[src/rtl/aes_round_sequencer_if.sv]
// aes_round_sequencer_if: handshake and data bus between the AES round
// sequencer (slave) and its controller / round datapath / key schedule (master).
interface aes_round_sequencer_if #(
   parameter int DATA_W = 128
) ();
   logic              start;
   logic              encrypt;
   logic [1:0]        key_len;
   logic              abort;
   logic [DATA_W-1:0] Rx_SR;
   logic [DATA_W-1:0] round_key;
   logic [DATA_W-1:0] encrypted;
   logic [DATA_W-1:0] decrypted;
   logic              busy;
   logic              done;
   logic              load_enable;
   logic              last_round;
   logic [3:0]        round;
   logic [DATA_W-1:0] data;
   logic [DATA_W-1:0] Tx_SR;
   logic              err;

   modport master (
      output start, encrypt, key_len, abort, Rx_SR, round_key, encrypted, decrypted,
      input  busy, done, load_enable, last_round, round, data, Tx_SR, err
   );

   modport slave (
      input  start, encrypt, key_len, abort, Rx_SR, round_key, encrypted, decrypted,
      output busy, done, load_enable, last_round, round, data, Tx_SR, err
   );
endinterface

[src/rtl/aes_round_sequencer.sv]
// aes_round_sequencer: AES-128/192/256 encrypt/decrypt round sequencer.
// Holds the cipher state, drives the round-key index and round control; the
// external round datapath and key schedule close the loop through the bus.
// Optional feature: define AES_ABORT_EN to honour the synchronous abort input.
module aes_round_sequencer #(
   parameter int DATA_W = 128,
   parameter int PHASES = 2
) (
   input  logic                 clk,
   input  logic                 n_rst,
   aes_round_sequencer_if.slave bus
);
   localparam int PW = (PHASES > 1) ? $clog2(PHASES) : 1;
   localparam logic [PW-1:0] P_LAST = PW'(PHASES - 1);

   typedef enum logic [1:0] {S_IDLE, S_INIT, S_ROUND, S_DONE} state_t;

   state_t            r_state;
   logic              r_enc;
   logic [3:0]        r_nr;
   logic [3:0]        r_k;
   logic [PW-1:0]     r_phase;
   logic [3:0]        r_round;
   logic              r_busy;
   logic              r_done;
   logic              r_last;
   logic              r_err;
   logic [DATA_W-1:0] r_data;
   logic [DATA_W-1:0] r_tx;

   logic [3:0]        w_nr;
   logic              w_abort;
   logic [DATA_W-1:0] w_next;

   // Round count for the requested key length (reserved code never accepted)
   always_comb begin
      case (bus.key_len)
         2'b00:   w_nr = 4'd10;
         2'b01:   w_nr = 4'd12;
         default: w_nr = 4'd14;
      endcase
   end

`ifdef AES_ABORT_EN
   assign w_abort = bus.abort;
`else
   assign w_abort = 1'b0;
`endif

   assign w_next = r_enc ? bus.encrypted : bus.decrypted;

   // Sequencer FSM with round/phase counters and registered outputs
   always_ff @(posedge clk or negedge n_rst) begin
      if (!n_rst) begin
         r_state <= S_IDLE;
         r_enc   <= 1'b0;
         r_nr    <= 4'd10;
         r_k     <= '0;
         r_phase <= '0;
         r_round <= '0;
         r_busy  <= 1'b0;
         r_done  <= 1'b0;
         r_last  <= 1'b0;
         r_err   <= 1'b0;
         r_data  <= '0;
         r_tx    <= '0;
      end else begin
         r_err <= 1'b0;
         // Abort overrides everything, including a start in IDLE and a capture edge
         if (w_abort) begin
            r_state <= S_IDLE;
            r_phase <= '0;
            r_round <= '0;
            r_busy  <= 1'b0;
            r_done  <= 1'b0;
            r_last  <= 1'b0;
         end else begin
            case (r_state)
               S_IDLE: begin
                  if (bus.start) begin
                     if (bus.key_len == 2'b11) begin
                        r_err <= 1'b1;
                     end else begin
                        r_state <= S_INIT;
                        r_enc   <= bus.encrypt;
                        r_nr    <= w_nr;
                        r_busy  <= 1'b1;
                        r_round <= bus.encrypt ? 4'd0 : w_nr;
                     end
                  end
               end
               S_INIT: begin
                  r_data  <= bus.Rx_SR ^ bus.round_key;
                  r_state <= S_ROUND;
                  r_k     <= 4'd1;
                  r_phase <= '0;
                  r_round <= r_enc ? 4'd1 : r_nr - 4'd1;
                  r_last  <= 1'b0;
               end
               S_ROUND: begin
                  if (r_phase == P_LAST) begin
                     r_data  <= w_next;
                     r_phase <= '0;
                     if (r_k == r_nr) begin
                        r_tx    <= w_next;
                        r_state <= S_DONE;
                        r_round <= '0;
                        r_last  <= 1'b0;
                        r_done  <= 1'b1;
                     end else begin
                        r_k     <= r_k + 4'd1;
                        r_round <= r_enc ? r_k + 4'd1 : r_nr - r_k - 4'd1;
                        r_last  <= (r_k + 4'd1 == r_nr);
                     end
                  end else begin
                     r_phase <= r_phase + 1'b1;
                  end
               end
               S_DONE: begin
                  r_state <= S_IDLE;
                  r_busy  <= 1'b0;
                  r_done  <= 1'b0;
               end
               default: r_state <= S_IDLE;
            endcase
         end
      end
   end

   assign bus.busy        = r_busy;
   assign bus.done        = r_done;
   assign bus.load_enable = r_done;
   assign bus.last_round  = r_last;
   assign bus.round       = r_round;
   assign bus.data        = r_data;
   assign bus.Tx_SR       = r_tx;
   assign bus.err         = r_err;
endmodule

[src/flat_wrapper.sv]
// flat-port wrapper written by rule: the top's interface ports become plain ports
module aes_round_sequencer_flat 
#(
   parameter int DATA_W = 128,
   parameter int PHASES = 2
)
  (clk, n_rst, bus_start, bus_encrypt, bus_key_len, bus_abort, bus_Rx_SR, bus_round_key, bus_encrypted, bus_decrypted, bus_busy, bus_done, bus_load_enable, bus_last_round, bus_round, bus_data, bus_Tx_SR, bus_err);
  aes_round_sequencer_if #(.DATA_W(DATA_W)) bus_i ();
  input  logic clk;
  input  logic n_rst;
  input wire logic [$bits(bus_i.start)-1:0] bus_start;
  input wire logic [$bits(bus_i.encrypt)-1:0] bus_encrypt;
  input wire logic [$bits(bus_i.key_len)-1:0] bus_key_len;
  input wire logic [$bits(bus_i.abort)-1:0] bus_abort;
  input wire logic [$bits(bus_i.Rx_SR)-1:0] bus_Rx_SR;
  input wire logic [$bits(bus_i.round_key)-1:0] bus_round_key;
  input wire logic [$bits(bus_i.encrypted)-1:0] bus_encrypted;
  input wire logic [$bits(bus_i.decrypted)-1:0] bus_decrypted;
  output wire logic [$bits(bus_i.busy)-1:0] bus_busy;
  output wire logic [$bits(bus_i.done)-1:0] bus_done;
  output wire logic [$bits(bus_i.load_enable)-1:0] bus_load_enable;
  output wire logic [$bits(bus_i.last_round)-1:0] bus_last_round;
  output wire logic [$bits(bus_i.round)-1:0] bus_round;
  output wire logic [$bits(bus_i.data)-1:0] bus_data;
  output wire logic [$bits(bus_i.Tx_SR)-1:0] bus_Tx_SR;
  output wire logic [$bits(bus_i.err)-1:0] bus_err;
  assign bus_i.start = bus_start;
  assign bus_i.encrypt = bus_encrypt;
  assign bus_i.key_len = bus_key_len;
  assign bus_i.abort = bus_abort;
  assign bus_i.Rx_SR = bus_Rx_SR;
  assign bus_i.round_key = bus_round_key;
  assign bus_i.encrypted = bus_encrypted;
  assign bus_i.decrypted = bus_decrypted;
  assign bus_busy = bus_i.busy;
  assign bus_done = bus_i.done;
  assign bus_load_enable = bus_i.load_enable;
  assign bus_last_round = bus_i.last_round;
  assign bus_round = bus_i.round;
  assign bus_data = bus_i.data;
  assign bus_Tx_SR = bus_i.Tx_SR;
  assign bus_err = bus_i.err;
  aes_round_sequencer #(.DATA_W(DATA_W), .PHASES(PHASES)) u_core (.clk(clk), .n_rst(n_rst), .bus(bus_i));
endmodule
[config.mk]
export PLATFORM = asap7
export DESIGN_NAME = aes_round_sequencer_flat
export DESIGN_NICKNAME = d
export VERILOG_FILES = /design/src/rtl/aes_round_sequencer_if.sv /design/src/rtl/aes_round_sequencer.sv /design/src/flat_wrapper.sv
export SDC_FILE = /design/constraint.sdc
export NUM_CORES = 1
export LEC_CHECK = 0
export ABC_AREA = 1
export BUFFER_PORTS_ARGS = -buffer_cell BUFx2_ASAP7_75t_R
export CAP_MARGIN = 0
export CORE_AREA = 0.8 0.8 26.2 26.4
export CORNER = BC
export CTS_CLUSTER_SIZE = 12
export DETAILED_ROUTE_END_ITERATION = 7
export DIE_AREA = 0 0 27 27.2
export MAX_ROUTING_LAYER = M5
export PLACE_DENSITY = 0.7
export SYNTH_ARGS = -nofsm -noshare
export SYNTH_HDL_FRONTEND = slang
export SYNTH_SLANG_ARGS = --single-unit
export TNS_END_PERCENT = 30
[constraint.sdc]
# times in ps, capacitances in fF
create_clock -name clk -period 290 [get_ports clk]
set_clock_uncertainty 20 [all_clocks]
set_input_delay 29 -clock clk [delete_from_list [all_inputs] [get_ports clk]]
set_output_delay 29 -clock clk [all_outputs]
set_load 0.5 [all_outputs]
Yosys cells after proc, flatten, opt, wreduce, memory -nomap -nowiden
Index checks and enable logic that the tools add are counted.
{"block": "word_totals", "reg_bits": 276, "elab_cells": 79, "out_inout_bits": 265}
{"block": "classes", "addsub": 5, "n_bitwise": 2, "n_mux": 34, "reduce_logical": 14, "eq_ne": 12}
{"op": "128-bit two-way mux", "n": 2}
{"op": "128-bit case mux with 2 select lines", "n": 1}
{"op": "128-bit bitwise XOR", "n": 1}
{"op": "4-bit two-way mux", "n": 9}
{"op": "3-bit AND reduction", "n": 5}
{"op": "4-bit case mux with 3 select lines", "n": 1}
{"op": "1-bit two-way mux", "n": 10}
{"op": "4-bit == test", "n": 2}
{"op": "2-bit two-way mux", "n": 4}
{"op": "1-bit case mux with 2 select lines", "n": 4}
{"op": "2-bit case mux with 4 select lines", "n": 1}
{"op": "4-bit case mux with 2 select lines", "n": 1}
{"op": "4-bit AND reduction", "n": 2}
{"op": "4-bit by 1-bit subtractor with 4-bit output, second input constant", "n": 2}
{"op": "2-bit == test, second input constant", "n": 3}
{"op": "2-bit inequality test, second input constant", "n": 3}
{"op": "3-bit case mux with 2 select lines", "n": 1}
{"op": "2-bit nonzero test", "n": 3}
{"op": "4-bit by 1-bit adder with 4-bit output, second input constant", "n": 1}
{"op": "2-bit by 1-bit == test with 1-bit output, second input constant", "n": 2}
{"op": "2-bit zero test", "n": 2}
{"op": "2-bit by 1-bit inequality test with 1-bit output, second input constant", "n": 2}
{"op": "4-bit subtractor", "n": 1}
{"op": "3-bit nonzero test", "n": 1}
{"op": "other kinds (3)", "n": 3}

Logic depth before layout (Yosys ltp)
{"block": "logic_depth", "depth_word": 6, "ltp_mapped": 9}

Least setup slack after synthesis
Ideal clock, no wire load.
{"block": "synth_path", "path_kind": "register to register", "start": "reg u_core.r_state[0]", "end": "reg u_core.r_data[68] (netlist: u_core.bus.data[68])", "t_arrival_ps": 184.7, "slack_ps": 69.8, "path_stages_with_launch": 10, "setup_time_ps": 15.5, "synth_period_minus_slack_ps": 220.2, "path_cell_list": "DFFASRHQNx1 INVx2 NOR2x2 NAND2x1 NAND2x2 INVx2 BUFx6f BUFx12f OAI21x1 OAI22x1"}
{"block": "synth_via", "elab_chain_cells": 3}
{"element": "start: declaration", "line_no": "aes_round_sequencer.sv:18", "source": "state_t r_state;"}
{"element": "start signal: assignment", "line_no": "aes_round_sequencer.sv:55", "source": "r_state <= S_IDLE;"}
{"element": "start signal: assignment", "line_no": "aes_round_sequencer.sv:71", "source": "r_state <= S_IDLE;"}
{"element": "start signal: assignment", "line_no": "aes_round_sequencer.sv:84", "source": "r_state <= S_INIT;"}
{"element": "2-bit == test or 2-bit by 1-bit == test with 1-bit output (tied branches)", "line_no": "aes_round_sequencer.sv:78", "source": "case (r_state)"}
{"element": "2-bit by 1-bit inequality test with 1-bit output (no source line) or 2-bit nonzero test (tied branches)"}
{"element": "2-bit AND reduction (no source line)"}
{"element": "end signal: assignment", "line_no": "aes_round_sequencer.sv:93", "source": "r_data <= bus.Rx_SR ^ bus.round_key;"}
{"element": "end signal: assignment", "line_no": "aes_round_sequencer.sv:102", "source": "r_data <= w_next;"}
{"element": "end: declaration", "line_no": "aes_round_sequencer.sv:28", "source": "logic [DATA_W-1:0] r_data;"}
Several ways; a longest one is shown, not always the timed one.
A chain may end at the register's enable or synchronous reset.

Final worst setup path
{"block": "layout_path", "start": "reg u_core.r_enc", "end": "reg u_core.r_data[79] (netlist: u_core.bus.data[79])"}
{"block": "layout_via", "elab_chain_cells": 3}
{"element": "start: declaration", "line_no": "aes_round_sequencer.sv:19", "source": "logic r_enc;"}
{"element": "start signal: assignment", "line_no": "aes_round_sequencer.sv:85", "source": "r_enc <= bus.encrypt;"}
{"element": "128-bit two-way mux", "line_no": "aes_round_sequencer.sv:50", "source": "assign w_next = r_enc ? bus.encrypted : bus.decrypted;"}
{"element": "128-bit two-way mux", "line_no": "aes_round_sequencer.sv:101", "source": "if (r_phase == P_LAST) begin"}
{"element": "128-bit case mux with 2 select lines", "line_no": "aes_round_sequencer.sv:78"}
No other way between the ends. The select of a mux whose other input is x is not followed.

==> qor.csv <==
stage,metric,value,unit
status,status,"finished, violations left",
status,violations,"hold timing, slew limit, setup timing",
grt,grt_pass1_wl,13270,um
floorplanning,ios,784,
sta,rsz0062_at_grt,true,
final_layout,final_cell_count_no_fill,4641,
clock_network,cts_tree,done,
worst_setup_path,cp_common_cell,BUFx2,
routing,m4_length,1554,um
logic_synthesis,ys_types,28,
final_layout,regArea,103.9,um^2
logic_synthesis,ys_async_sr_fraction,100.0,%
final_layout,fin_nets,4925,
pwr,swShare,42.97,%
clock_network,clk_path_buf_depth,3,
logic_synthesis,synth_top_area_share,37.51,%
placed_design,place_hpwl,6227,um
logic_synthesis,postSynthCellCount,2036,
logic_synthesis,syn_avg_cell_area,0.1360,um^2
floorplanning,row_count,94,
grt,grt_overflow,0,
sta,slew_headroom,-33.49,%
worst_setup_path,worstSetupStartpointType,flip-flop,
logic_synthesis,synth_top_cell_by_area,DFFASRHQNx1,
pwr,ir_drop,10.38,mV
placed_design,placedCellCount,3253,
sta,hold_violations,1,
logic_synthesis,synth_area_leaders,"DFFASRHQNx1 (38%), OAI21x1 (11%), NAND3x1 (7.6%)",
clock_network,clock_latency,76,ps
worst_setup_path,worst-path-max-fanout,100,
floorplanning,die_area,734.4,um^2
routing,vias,30352,
grt,track_usage,18.35,%
routing,dr_wl_m3,5482,um
routing,first_pass_iters,6,
final_layout,area_growth,65.12,%
sta,fin_hold_ws,-0.6771,ps
routing,drc,0,
clock_network,clock-sinks,274,
floorplanning,start_util,42.99,%
logic_synthesis,ys_ff_latch,274,
floorplanning,core,644.1,um^2
final_layout,fill_cells,2452,
sta,fin_crit,395.9,ps
pwr,p_comb_share,69.0,%
pwr,power_density,25810,mW/mm^2
sta,setup_viol,137,
worst_setup_path,critPathCaptureType,flip-flop,
worst_hold_path,hold_path_class,input port to flip-flop,
sta,worst_pin_slew,427.2,ps
routing,ant_nets,0,
pwr,power_switching,5.071,mW
pwr,leakagePower,269.1,nW
final_layout,drive_above_1_share,57.41,%
sta,finalCritPeriodShare,136.5,%
worst_setup_path,path_cells,BUFx6f > AND2x2 > AO21x1 > BUFx2 > NOR2x1 > BUFx2 > OAI21x1 > BUFx2,
routing,wl,10820,um
sta,setup_slack,-105.9,ps
grt,grt_pass1_vias,24727,
final_layout,utilization,70.98,%
grt,grt_max_degree,130,
logic_synthesis,ys_top_cells_by_count,"INVx1 (281), DFFASRHQNx1 (274), OAI21x1 (269)",
floorplanning,die_h,27.20,um
logic_synthesis,ys.flop_type,DFFASRHQNx1,
final_layout,antenna_cells,0,
sta,drv_slew,50,
logic_synthesis,yosysSeqAreaShare,37.51,%
routing,vias_per_cell,6.540,
placed_design,port-buffer-count,782,
clock_network,cts_buffers,26,
worst_setup_path,cp_slowest_cell,AND2x2,
pwr,clkPwrFrac,11.7,%
final_layout,multi_input_area,147.3,um^2
clock_network,htreeDepth,1,
routing,drt_first_iter_violations,624,
pwr,p_int,6.731,mW
worst_setup_path,cp.arrival,439,ps
floorplanning,die_w,27,um
worst_setup_path,critPathRequiredTime,334,ps
worst_setup_path,path_buf_inv,4,
routing,wl_m2,3173,um
logic_synthesis,synth_warnings,1,
flow_run,max_cap_viol_count,0,
worst_setup_path,slowest_delay,68,ps
logic_synthesis,synth.cell_area,276.9,um^2
logic_synthesis,yosysMostFrequentCell,INVx1,
worst_setup_path,path_delay_family,buffers and inverters,
sta,fmax,2.526,GHz
clock_network,ctsRootBufferMaster,BUFx8,
worst_setup_path,crit_type,flip-flop to flip-flop,
routing,wl_per_cell,2.331,um
pwr,p_seq_share,19.3,%
clock_network,clkSlewWorstSetupHoldPaths,11,ps
placed_design,routabilityCongestion,0.6654,
## flip-flops by register name (all words and copies together) (netlist names)
name,count
u_core.bus.Tx_SR,128
u_core.bus.busy,1
u_core.bus.data,128
u_core.bus.done,1
u_core.bus.err,1
u_core.bus.last_round,1
u_core.bus.round,4
u_core.r_enc,1
u_core.r_k,4
u_core.r_nr,2
u_core.r_phase,1
u_core.r_state,2
## stage by stage
step                      total power, mW  cell area [um^2]  TNS, ps  setup slack (ps)  hold WS, ps
after detailed placement            8.231             348.4        0             15.38        15.91
final                               11.80             457.2    -8516            -105.9      -0.6771
after CTS                           10.72             404.7        0             3.360       -41.33
after floorplan                     7.107             288.8        0             69.81       -16.79
after global routing                12.12             457.2    -6676            -84.12      -0.2475
after global placement              8.165             348.4        0             21.33        16.32
## cells by family (layout without fill, tap and decap cells)
group / Yosys count / after routing / share of synthesized area, %
buf+inv: 432 / 2528 / 9.378
flops: 274 / 274 / 37.51
simple gates: 653 / 653 / 24.20
xor+xnor: 136 / 136 / 7.877
compound gates: 539 / 539 / 20.95
fa+ha+maj: 1 / 1 / 0.07372
other cells: 1 / 274 / 0.01580
## power by group through the flow
stage | clock [mW] | sequential (mW) | combinational (mW)
3_5_place_dp | 0 | 2.29 | 5.94
5_1_grt | 1.43 | 2.29 | 8.40
6_report | 1.38 | 2.28 | 8.15
4_1_cts | 1.39 | 2.27 | 7.07
3_3_place_gp | 0 | 2.29 | 5.88
2_1_floorplan | 0 | 2.25 | 4.86
## worst register-to-register path, stage delays in order, from the launching register on
cell and delay (ps):
DFFASRHQNx1 53, BUFx6f 29, AND2x2 200, AO21x1 17, BUFx2 17, NOR2x1 8
BUFx2 16, OAI21x1 8, BUFx2 16
## path summary, 6_finish.rpt
check                                       end  cells after the start             from  slack (ps)
hold / removal              u_core.bus.round[3]                      8      bus_encrypt        -0.7
setup reg to reg            u_core.bus.data[79]                      8     u_core.r_enc        -106
min in group asynchronous  u_core.bus.Tx_SR[71]                      6            n_rst          13
setup / recovery            u_core.bus.data[79]                      8     u_core.r_enc        -106
hold reg to reg                 u_core.bus.busy                      1  u_core.bus.busy          19
max in group asynchronous   u_core.bus.data[84]                      7            n_rst         134
## cells in the final DEF (no fill, tap or decap), types with 2 or more instances in the layout
cell         netlist  layout
NAND3x1          132     131
AND2x2           137     137
XOR2x2            50      50
INVx2              3       2
AO21x1           213     213
OAI21x1          269     269
BUFx2             94    2123
NAND2x2            1       2
BUFx24             0       2
TIEHIx1            1     274
BUFx16f            0      26
BUFx8              0       6
INVx3              1       3
BUFx3             18      55
NAND2x1          232     231
NOR2x1           142     142
XNOR2x2           86      86
OAI22x1           46      46
INVx1            281     278
AOI21x1            9       9
DFFASRHQNx1      274     274
BUFx6f            17      29
AND3x1             6       6
## area by class of cell
type / instances / area share (%)
Timing Repair Buffer: 2215 / 36.32
Multi-Input combinational cell: 1329 / 32.23
Sequential cell: 274 / 22.72
Inverter: 285 / 2.774
Tie cell: 274 / 2.621
Clock buffer: 28 / 1.837
Tap cell: 236 / 1.505
## per-layer routing
layer | vias up | GRT usage, % | part of all wire (%)
M7 | - | - | 0
M6 | 0 | - | 0
M5 | 0 | 3.882 | 5.6
M4 | 614 | 4.634 | 14
M3 | 3052 | 29.68 | 51
M2 | 15827 | 30.53 | 29
M1 | 10859 | - | -
## what timing repair did
item / CTS / global route
hold buffers: 657 / 685
setup endpoints to repair: 0 / 126
gates resized for setup: 0 / 5
setup buffers: 0 / 13
endpoints found under the hold margin: 486 / 226
No activity file was read; power rests on OpenSTA's default activity.
